**config.mk**
```make
export PLATFORM = ihp-sg13g2
export DESIGN_NAME = sha_work_loader
export DESIGN_NICKNAME = d
export VERILOG_FILES = /design/src/rtl/sha_work_loader_pkg.sv /design/src/rtl/sha_work_shifter.sv /design/src/rtl/sha_work_loader.sv
export SDC_FILE = /design/constraint.sdc
export NUM_CORES = 2
export LEC_CHECK = 0
export BUFFER_PORTS_ARGS = -buffer_cell sg13g2_buf_4
export CORE_ASPECT_RATIO = 1.25
export CORE_MARGIN = 30
export CORE_UTILIZATION = 44
export CTS_CLUSTER_SIZE = 4
export DETAILED_ROUTE_END_ITERATION = 12
export GPL_TIMING_DRIVEN = 0
export HOLD_SLACK_MARGIN = 0.15
export PLACE_DENSITY = 0.75
export SLEW_MARGIN = 20
export SYNTH_ARGS = -nofsm -noshare
export SYNTH_HDL_FRONTEND = slang
export SYNTH_HIERARCHICAL = 1
export SYNTH_SLANG_ARGS = --single-unit
```
**constraint.sdc**
```tcl
create_clock -name CLK -period 1.9 [get_ports CLK]
set_clock_uncertainty 0.2 [all_clocks]
set_input_delay 0 -clock CLK [delete_from_list [all_inputs] [get_ports CLK]]
set_output_delay 0 -clock CLK [all_outputs]
set_load 0.01 [all_outputs]
```
**src/rtl/sha_work_loader_pkg.sv**
```systemverilog
// Shared definitions for the SHA work loader: FSM states, framing constants
// and the bit positions of each work field inside the assembled frame image.
package sha_work_loader_pkg;

    localparam int         FRAME_BYTES = 80;
    localparam logic [7:0] HEADER_BYTE = 8'hA5;
    localparam int         SHADOW_BITS = FRAME_BYTES * 8;
    localparam int         COUNT_BITS  = 7;

    // LSB position of each field in the 640-bit image (first byte received is the MSB)
    localparam int DIGEST_INITIAL_LSB = 384;
    localparam int DIGEST_IN_LSB      = 128;
    localparam int MERKLE_LSB         = 96;
    localparam int TIME_LSB           = 64;
    localparam int TARGET_LSB         = 32;
    localparam int NONCE_LSB          = 0;

    typedef enum logic [2:0] {
        ST_IDLE    = 3'd0,
        ST_LOAD    = 3'd1,
        ST_ARM     = 3'd2,
        ST_RELEASE = 3'd3,
        ST_RUN     = 3'd4,
        ST_FOUND   = 3'd5
    } state_t;

endpackage

```
**src/rtl/sha_work_shifter.sv**
```systemverilog
// Byte-wide shift register that assembles a work frame, with a saturating byte
// counter and a commit register bank that drives the hasher's work inputs.
module sha_work_shifter
    import sha_work_loader_pkg::*;
(
    input  logic         CLK,
    input  logic         RST,
    input  logic         clear,
    input  logic         shift_en,
    input  logic [7:0]   byte_in,
    input  logic         commit,
    output logic         at_last,
    output logic [255:0] digest_intial_o,
    output logic [255:0] digest_in_o,
    output logic [31:0]  merkle_o,
    output logic [31:0]  time_o,
    output logic [31:0]  target_o,
    output logic [31:0]  nonce_o
);

    localparam logic [COUNT_BITS-1:0] LAST_INDEX = COUNT_BITS'(FRAME_BYTES - 1);
    localparam logic [COUNT_BITS-1:0] COUNT_MAX  = '1;

    logic [SHADOW_BITS-1:0] shadow_q, shadow_d;
    logic [COUNT_BITS-1:0]  count_q, count_d;
    logic [255:0]           digest_intial_q, digest_intial_d;
    logic [255:0]           digest_in_q, digest_in_d;
    logic [31:0]            merkle_q, merkle_d;
    logic [31:0]            time_q, time_d;
    logic [31:0]            target_q, target_d;
    logic [31:0]            nonce_q, nonce_d;

    // The byte being accepted now is the final payload byte of the frame
    assign at_last = (count_q == LAST_INDEX);

    // Shift incoming bytes in from the bottom; clear discards a partial frame
    always_comb begin
        shadow_d = shadow_q;
        count_d  = count_q;
        if (clear) begin
            shadow_d = '0;
            count_d  = '0;
        end else if (shift_en) begin
            shadow_d = {shadow_q[SHADOW_BITS-9:0], byte_in};
            if (count_q != COUNT_MAX) begin
                count_d = count_q + COUNT_BITS'(1);
            end
        end
    end

    // Copy the assembled image onto the hasher-facing fields only on commit
    always_comb begin
        digest_intial_d = digest_intial_q;
        digest_in_d     = digest_in_q;
        merkle_d        = merkle_q;
        time_d          = time_q;
        target_d        = target_q;
        nonce_d         = nonce_q;
        if (commit) begin
            digest_intial_d = shadow_q[DIGEST_INITIAL_LSB +: 256];
            digest_in_d     = shadow_q[DIGEST_IN_LSB +: 256];
            merkle_d        = shadow_q[MERKLE_LSB +: 32];
            time_d          = shadow_q[TIME_LSB +: 32];
            target_d        = shadow_q[TARGET_LSB +: 32];
            nonce_d         = shadow_q[NONCE_LSB +: 32];
        end
    end

    // State registers for the shadow image, counter and committed fields
    always_ff @(posedge CLK or negedge RST) begin
        if (!RST) begin
            shadow_q        <= '0;
            count_q         <= '0;
            digest_intial_q <= '0;
            digest_in_q     <= '0;
            merkle_q        <= '0;
            time_q          <= '0;
            target_q        <= '0;
            nonce_q         <= '0;
        end else begin
            shadow_q        <= shadow_d;
            count_q         <= count_d;
            digest_intial_q <= digest_intial_d;
            digest_in_q     <= digest_in_d;
            merkle_q        <= merkle_d;
            time_q          <= time_d;
            target_q        <= target_d;
            nonce_q         <= nonce_d;
        end
    end

    assign digest_intial_o = digest_intial_q;
    assign digest_in_o     = digest_in_q;
    assign merkle_o        = merkle_q;
    assign time_o          = time_q;
    assign target_o        = target_q;
    assign nonce_o         = nonce_q;

endmodule

```
**src/rtl/sha_work_loader.sv**
```systemverilog
// Feeds framed work units to the SHA hasher: assembles the frame, holds the
// hasher in reset while loading, releases and enables it, then latches the
// solution it reports. Hasher control outputs are registered from the next
// state, so they lag the FSM by one cycle (rst_n rises as RUN is entered).
module sha_work_loader
    import sha_work_loader_pkg::*;
#(
    parameter int TIMEOUT_CYCLES = 1024
) (
    input  logic         CLK,
    input  logic         RST,
    input  logic [7:0]   rx_data,
    input  logic         rx_valid,
    output logic         rx_ready,
    output logic         hasher_rst_n,
    output logic         hasher_write_en,
    output logic [255:0] digest_intial_o,
    output logic [255:0] digest_in_o,
    output logic [31:0]  merkle_o,
    output logic [31:0]  time_o,
    output logic [31:0]  target_o,
    output logic [31:0]  nonce_o,
    input  logic         hasher_valid,
    input  logic [31:0]  hasher_time,
    input  logic [31:0]  hasher_nonce,
    output logic         found,
    output logic [31:0]  found_time,
    output logic [31:0]  found_nonce,
    output logic         busy,
    output logic         frame_err
);

    localparam int                    TIMER_BITS  = $clog2(TIMEOUT_CYCLES + 1);
    localparam logic [TIMER_BITS-1:0] TIMER_LIMIT = TIMER_BITS'(TIMEOUT_CYCLES);

    state_t                state_q, state_d;
    logic [TIMER_BITS-1:0] timer_q, timer_d;
    logic                  hasher_rst_n_q, hasher_rst_n_d;
    logic                  write_en_q, write_en_d;
    logic                  busy_q, busy_d;
    logic                  frame_err_q, frame_err_d;
    logic                  found_q, found_d;
    logic [31:0]           found_time_q, found_time_d;
    logic [31:0]           found_nonce_q, found_nonce_d;

    logic transfer;
    logic is_header;
    logic shift_en;
    logic clear;
    logic commit;
    logic at_last;

    assign rx_ready  = (state_q != ST_ARM) && (state_q != ST_RELEASE);
    assign transfer  = rx_valid && rx_ready;
    assign is_header = (rx_data == HEADER_BYTE);

    sha_work_shifter u_shifter (
        .CLK             (CLK),
        .RST             (RST),
        .clear           (clear),
        .shift_en        (shift_en),
        .byte_in         (rx_data),
        .commit          (commit),
        .at_last         (at_last),
        .digest_intial_o (digest_intial_o),
        .digest_in_o     (digest_in_o),
        .merkle_o        (merkle_o),
        .time_o          (time_o),
        .target_o        (target_o),
        .nonce_o         (nonce_o)
    );

    // Next-state, frame timer, solution latch and registered hasher controls
    always_comb begin
        state_d       = state_q;
        timer_d       = timer_q;
        frame_err_d   = 1'b0;
        shift_en      = 1'b0;
        clear         = 1'b0;
        commit        = 1'b0;
        found_d       = found_q;
        found_time_d  = found_time_q;
        found_nonce_d = found_nonce_q;

        case (state_q)
            ST_IDLE: begin
                timer_d = '0;
                if (transfer && is_header) begin
                    clear   = 1'b1;
                    state_d = ST_LOAD;
                end
            end
            ST_LOAD: begin
                if (transfer) begin
                    shift_en = 1'b1;
                    timer_d  = '0;
                    if (at_last) begin
                        state_d = ST_ARM;
                    end
                end else if (timer_q == TIMER_LIMIT) begin
                    frame_err_d = 1'b1;
                    clear       = 1'b1;
                    timer_d     = '0;
                    state_d     = ST_IDLE;
                end else begin
                    timer_d = timer_q + TIMER_BITS'(1);
                end
            end
            ST_ARM: begin
                commit        = 1'b1;
                found_d       = 1'b0;
                found_time_d  = '0;
                found_nonce_d = '0;
                state_d       = ST_RELEASE;
            end
            ST_RELEASE: begin
                state_d = ST_RUN;
            end
            ST_RUN: begin
                if (hasher_valid) begin
                    found_d       = 1'b1;
                    found_time_d  = hasher_time;
                    found_nonce_d = hasher_nonce;
                    state_d       = ST_FOUND;
                end
                if (transfer && is_header) begin
                    clear   = 1'b1;
                    timer_d = '0;
                    state_d = ST_LOAD;
                end
            end
            ST_FOUND: begin
                if (transfer && is_header) begin
                    clear   = 1'b1;
                    timer_d = '0;
                    state_d = ST_LOAD;
                end
            end
            default: begin
                state_d = ST_IDLE;
            end
        endcase

        hasher_rst_n_d = (state_d == ST_RUN) || (state_d == ST_FOUND);
        write_en_d     = (state_q == ST_RUN) && (state_d == ST_RUN);
        busy_d         = write_en_d;
    end

    // State and output registers; reset holds the hasher in reset immediately
    always_ff @(posedge CLK or negedge RST) begin
        if (!RST) begin
            state_q        <= ST_IDLE;
            timer_q        <= '0;
            hasher_rst_n_q <= 1'b0;
            write_en_q     <= 1'b0;
            busy_q         <= 1'b0;
            frame_err_q    <= 1'b0;
            found_q        <= 1'b0;
            found_time_q   <= '0;
            found_nonce_q  <= '0;
        end else begin
            state_q        <= state_d;
            timer_q        <= timer_d;
            hasher_rst_n_q <= hasher_rst_n_d;
            write_en_q     <= write_en_d;
            busy_q         <= busy_d;
            frame_err_q    <= frame_err_d;
            found_q        <= found_d;
            found_time_q   <= found_time_d;
            found_nonce_q  <= found_nonce_d;
        end
    end

    assign hasher_rst_n    = hasher_rst_n_q;
    assign hasher_write_en = write_en_q;
    assign busy            = busy_q;
    assign frame_err       = frame_err_q;
    assign found           = found_q;
    assign found_time      = found_time_q;
    assign found_nonce     = found_nonce_q;

endmodule
```
Word level (Yosys, flattened, before mapping)
Index checks and enable logic that the tools add are counted.
- register bits after elaboration: 1369
- bits of input ports: 76
- add/subtract/negate cells: 2
- equal/unequal tests: 15
- multiplexer cells: 30
- reduce and logical (&&, ||, !) cells: 16
- operator list (kind ; number):
    2-to-1 mux 640 bit ; 2
    one-hot mux 32 bit (2 select lines) ; 2
    2-to-1 mux 32 bit ; 2
    2-to-1 mux 11 bit ; 3
    one-hot mux 11 bit (3 select lines) ; 1
    2-to-1 mux 7 bit ; 3
    2-to-1 mux 3 bit ; 6
    one-hot mux 3 bit (5 select lines) ; 1
    equality test 3 bit (second input constant) ; 4
    adder 11 x 1 -> 11 bit (second input constant) ; 1
    equality test 11 bit (second input constant) ; 1
    equality test 8 bit (second input constant) ; 1
    2-to-1 mux 1 bit ; 8
    adder 7 x 1 -> 7 bit (second input constant) ; 1
    equality test 7 bit (second input constant) ; 1
    inequality test 7 bit (second input constant) ; 1
    equality test 3 x 2 -> 1 bit (second input constant) ; 2
    inequality test 3 x 2 -> 1 bit (second input constant) ; 2
    AND reduction 2 bit ; 3
    nonzero test 2 bit ; 3
    logical AND 1 bit ; 4
    one-hot mux 1 bit (2 select lines) ; 2
    OR reduction 2 bit ; 2
    equality test 3 x 1 -> 1 bit (second input constant) ; 1
    6 further kinds ; 6

Longest topological paths before layout
- depth in word-level cells: 8
- mapped depth: 9
- depth with buffers taken out: 7

By module
The synthesis kept the hierarchy.
- modules (own cells, without submodules) (module ; instances ; seq. area each (um^2) ; area each (um^2) ; cells each):
    sha_work_shifter ; 1 ; 63048.6 ; 94290.7 ; 4179
    sha_work_loader ; 1 ; 3968.1 ; 6783.7 ; 332

Worst setup path after synthesis
No wires, ideal clock.
- path type: register -> register
- start: register timer_q[0]
- end: register u_shifter.shadow_q[556]
- stages on the path, launching flop included: 10
- setup time: 0.122 ns
- arrival: 1.242 ns
- path buffers: 4
- path slack: 0.336 ns
- period minus slack after synthesis: 1.564 ns
- path through: dfrbpq_1 > nor3_1 > nand4_1 > or3_1 > a21oi_1 > buf_4 > buf_4 > buf_4 > buf_2 > a21oi_1
- cells in the longest elaborated chain, start to end: 5
- elaborated cells between the ends (all ways): 6
- those cells by class: eq/ne (1); mux (4); reduce/logical (1)
- RTL lines (what ; RTL line ; RTL):
    start: declaration ; sha_work_loader.sv:37 ; logic [TIMER_BITS-1:0] timer_q, timer_d;
    start signal: assignment ; sha_work_loader.sv:163 ; timer_q <= timer_d;
    equality test 11 bit * ; sha_work_loader.sv:100 ; end else if (timer_q == TIMER_LIMIT) begin
    2-to-1 mux 1 bit * ; sha_work_loader.sv:100 ;
    2-to-1 mux 1 bit * ; sha_work_loader.sv:94 ; if (transfer) begin
    one-hot mux 1 bit (2 select lines) * ; sha_work_loader.sv:85 ; case (state_q)
    named net clear ; sha_work_loader.sv:49 ; logic clear;
    2-to-1 mux 640 bit or nonzero test 2 bit (tied branches) ; -- ;
    end signal: assignment ; sha_work_shifter.sv:81 ; shadow_q <= shadow_d;
    end: declaration ; sha_work_shifter.sv:24 ; logic [SHADOW_BITS-1:0] shadow_q, shadow_d;
The timed path passes the listed nets; every way through them passes the cells marked *.
A chain may end at the register's enable or synchronous reset.

Worst setup path in the final report
- start: input port rx_valid
- end: register u_shifter.shadow_q[133]
- cells in the longest elaborated chain, start to end: 5
- elaborated cells between the ends (all ways): 9
- those cells by class: mux (6); reduce/logical (3)
- RTL lines (what ; RTL line ; RTL):
    start: declaration ; sha_work_loader.sv:13 ; input logic rx_valid,
    logical AND 1 bit * ; sha_work_loader.sv:54 ; assign transfer = rx_valid && rx_ready;
    logical AND 1 bit ; sha_work_loader.sv:88, sha_work_loader.sv:126, sha_work_loader.sv:133 ;
    2-to-1 mux 1 bit ; sha_work_loader.sv:88, sha_work_loader.sv:126, sha_work_loader.sv:133 ;
    one-hot mux 1 bit (2 select lines) * ; sha_work_loader.sv:85 ;
    named net clear ; sha_work_loader.sv:49 ;
    2-to-1 mux 640 bit or nonzero test 2 bit (tied branches) ; -- ;
Marks and branches as above.

==> impl_results.md <==
* Status: finished with violations
* Violated checks: max-fanout violations, negative setup slack
* CP most frequent cell: buf_4
* CTS tree: done
* FF-to-FF Start: state_q[0]$_DFF_PN0_
* Area Overhead vs Synth at 59.0%
* Endpoint class of the critical path: register
* F_max at between 0.5 and 0.6 GHz
* Die Ht at 596 um
* Routed wl Metal3 at 139000 um
* Placed cell areas at 116000 um^2
* Cells after synthesis at approximately 4.5k
* Reg2Reg Depth at 12
* Clock Path Buffers at 4
* Tightest Pin Transition at 454 ps
* Final setup fails at 5
* Largest net degree at the start of global routing at 17
* CTS Buf Count at 423
* Slack of the critical path at -19.6 ps
* Fill count at roughly 8.0k
* Final non-filler cell total at 7634
* Sequential cell area fraction in the yosys report at between 60% and 70%
* Cell area after synthesis at about 100000 um^2
* #FFs+latches synth at 1368
* P per Cell Area at 615 nW/um^2
* Ys flop type: dfrbpq_1
* CP arrival at 2030 ps
* Metal4 wire length at 35400 um
* Worst-path clk slew at approximately 20 ps
* Largest cells by area after synthesis: dfrbpq_1 (66%), mux2_1 (11%), a21oi_1 (5.8%)
* # diodes at 0
* Top-count cell post-synth: dfrbpq_1
* Vias in the first global route at 51.3k
* Starting Density at between 40 and 50%
* Fin area at 161000 um^2
* Slew margin rel. at 81.9%
* Max-Cap Viols at 0
* Crit start category: input port
* Synthesized Nets at 4587
* Synth top area share at 66.3%
* RePlAce Congestion at 0.624
* Initial antenna violation count at 4
* Gr usage total at 14.5%
* Worst hold path class: register to register
* NumNets Final at between 7k and 8k
* Clock Sinks at 1368
* Critical Path Source: rx_valid
* Vias/cell at between 6 and 7
* Syn Area/Cell at 22.4 um^2
* Critical path type: input port to register
* Final hold slack at 122 ps
* N_taps at 0
* R2R setup slack at 20 ps
* Placed instance count at between 5k and 6k
* Wire length on Metal2 at 177000 um
* Period utilisation layout at 101%
* Final Critical Period at 1920 ps
* IO Count at a little under 800
* Final WL at 352000 um
* Core box area at 228000 um^2
* DRT Pass-1 Iters at 5
* Port-buffer cells at just under 800
* Final hold violation count at 0
* Top cells by count, synth: dfrbpq_1 (1368), a21oi_1 (651), nand2_1 (648)
* CTS H-tree lvls at 6
* Max stage delay cell, worst path: dlygate4sd3_1
* Slowest Stage Delay on Critical Path at 440 ps
* Clock insertion delay at the later pin of the skew report at 450 ps
* Max-fanout violation count at 1
* Iteration-0 DRC Markers at 4886
* Pleak at 6350 nW
* Max FO, Critical Path at 8
* Req. time, crit path at 2010 ps
* # rows at ~140
* Global-route wire length before repair at 473000 um
* Root buffer cell: buf_16
* Via Count at 52.5k
* Critical path cell sequence: dlygate4sd3_1 > buf_4 > dlygate4sd3_1 > and4_1 > nand2_1 > a21oi_2 > buf_8 > buf_2 > buf_4 > buf_1 > buf_4 > a21oi_1
* Detailed-placement wirelength estimate at just under 200000 um
* Final max-slew violation count at 0
* ANT nets after route at 0
* Die width at roughly 500 um
* Worst R2R End: u_shifter/shadow_q[197]$_DFFE_PN0P_
* Util after Layout at 70.4%
* Area of the die at around 290000 um^2
* Capture point of the worst path: u_shifter/shadow_q[133]$_DFFE_PN0P_
* DR WL/cell at 46.1 um
* DR DRC count at 0
* Netlist cell types at 33
* Maximum VDD drop at 20.4 mV
* Leading area contributor after synthesis: dfrbpq_1
* Ratio of cells with drive above 1 in the final layout at 23.3%
* GRT overflow at 0
* Synth warn at 4
-- per-stage QoR --
stage | setup slack (ps) | power [mW] | TNS, ps
floorplan | 336 | 44.7 | 0
detailed placement | -523 | 47.3 | -241740
global placement | -7840 | 47.9 | -9041050
finish | -19.6 | 98.8 | -50.6
global route | -60.9 | 100 | -782
CTS | 1.50 | 96.4 | 0
-- state kept, by name (all words and copies together), names as in the netlist --
signal                     cells
u_shifter/time_o              32
u_shifter/shadow_q           640
hasher_rst_n                   1
found_time                    32
u_shifter/target_o            32
u_shifter/digest_in_o        256
frame_err                      1
state_q                        2
found                          1
timer_q                       11
u_shifter/count_q              7
busy                           1
u_shifter/digest_intial_o    256
u_shifter/merkle_o            32
found_nonce                   32
u_shifter/nonce_o             32
-- power breakdown --
| group | total (mW) | switching, mW | internal, mW |
|---|---|---|---|
| logic | 7.73 | 3.51 | 4.21 |
| registers | 42.1 | 0.791 | 41.3 |
| clock network | 49.0 | 13.5 | 35.4 |
| total | 98.8 | 17.8 | 81.0 |
-- per-layer routing --
layer / share of wire, % / up-vias / global-route usage [%]
Metal1: - / 22600 / -
Metal4: 10 / 70 / 2.25
Metal3: 40 / 3311 / 20.6
Metal2: 50 / 26500 / 36.7
Metal5: 0.14 / - / 0
-- what timing repair did --
item | in CTS | in global routing
pin swaps | 1 | 4
hold buffers | 1261 | 68
hold endpoints to repair | 1293 | 68
resized for setup | 200 | 205
endpoints found under the setup margin | 1152 | 869
setup buffers | 3 | 4
-- cell type report --
cell class	count	area (um^2)	area share [%]
multi-input combinational	2806	30600	19.0
inverter	16	87.1	0.0542
clock buffer	465	21100	13.1
timing repair buffer	2658	38100	23.7
sequential	1368	67000	41.7
buffer	321	3820	2.38
-- kinds of logic after synthesis --
group	after synthesis	share of synthesized area, %
DFF	1368	66.3
muxes	640	11.5
and+or+nand+nor	1426	11.8
buffers and inverters	337	3.55
AOI/OAI and AO/OA	740	6.89
-- how the worst min path moves through the flow --
stage | cells after the start | start | slack [ps] | end
floorplan | 0 | RST | -100 | busy$_DFF_PN0_
finish | 1 | u_shifter/shadow_q[110]$_DFFE_PN0P_ | 120 | u_shifter/merkle_o[14]$_DFFE_PN0P_
global route | 1 | u_shifter/digest_in_o[72]$_DFFE_PN0P_ | 140 | u_shifter/digest_in_o[72]$_DFFE_PN0P_
global placement | 3 | rx_data[7] | -20 | u_shifter/shadow_q[7]$_DFFE_PN0P_
CTS | 1 | found_time[9]$_DFFE_PN0P_ | 110 | found_time[9]$_DFFE_PN0P_
detailed placement | 3 | rx_data[7] | -10 | u_shifter/shadow_q[7]$_DFFE_PN0P_
-- cell usage in the layout (no fill, tap or decap), types with 68 or more instances in the layout --
cell type / synthesis / routed
buf_16: 0 / 466
buf_4: 36 / 907
dlygate4sd3_1: 0 / 1329
a21oi_1: 651 / 635
and2_1: 68 / 68
mux2_1: 640 / 640
dfrbpq_1: 1368 / 1364
nand2b_1: 642 / 642
buf_1: 62 / 373
nand2_1: 648 / 644
buf_2: 188 / 302
-- critical path, delay by kind of cell --
kind | cells | cell delay, ps
compound gates | 2 | 160
buf+inv | 8 | 1600
simple gates | 2 | 270
(Power assumes the default switching activity.)
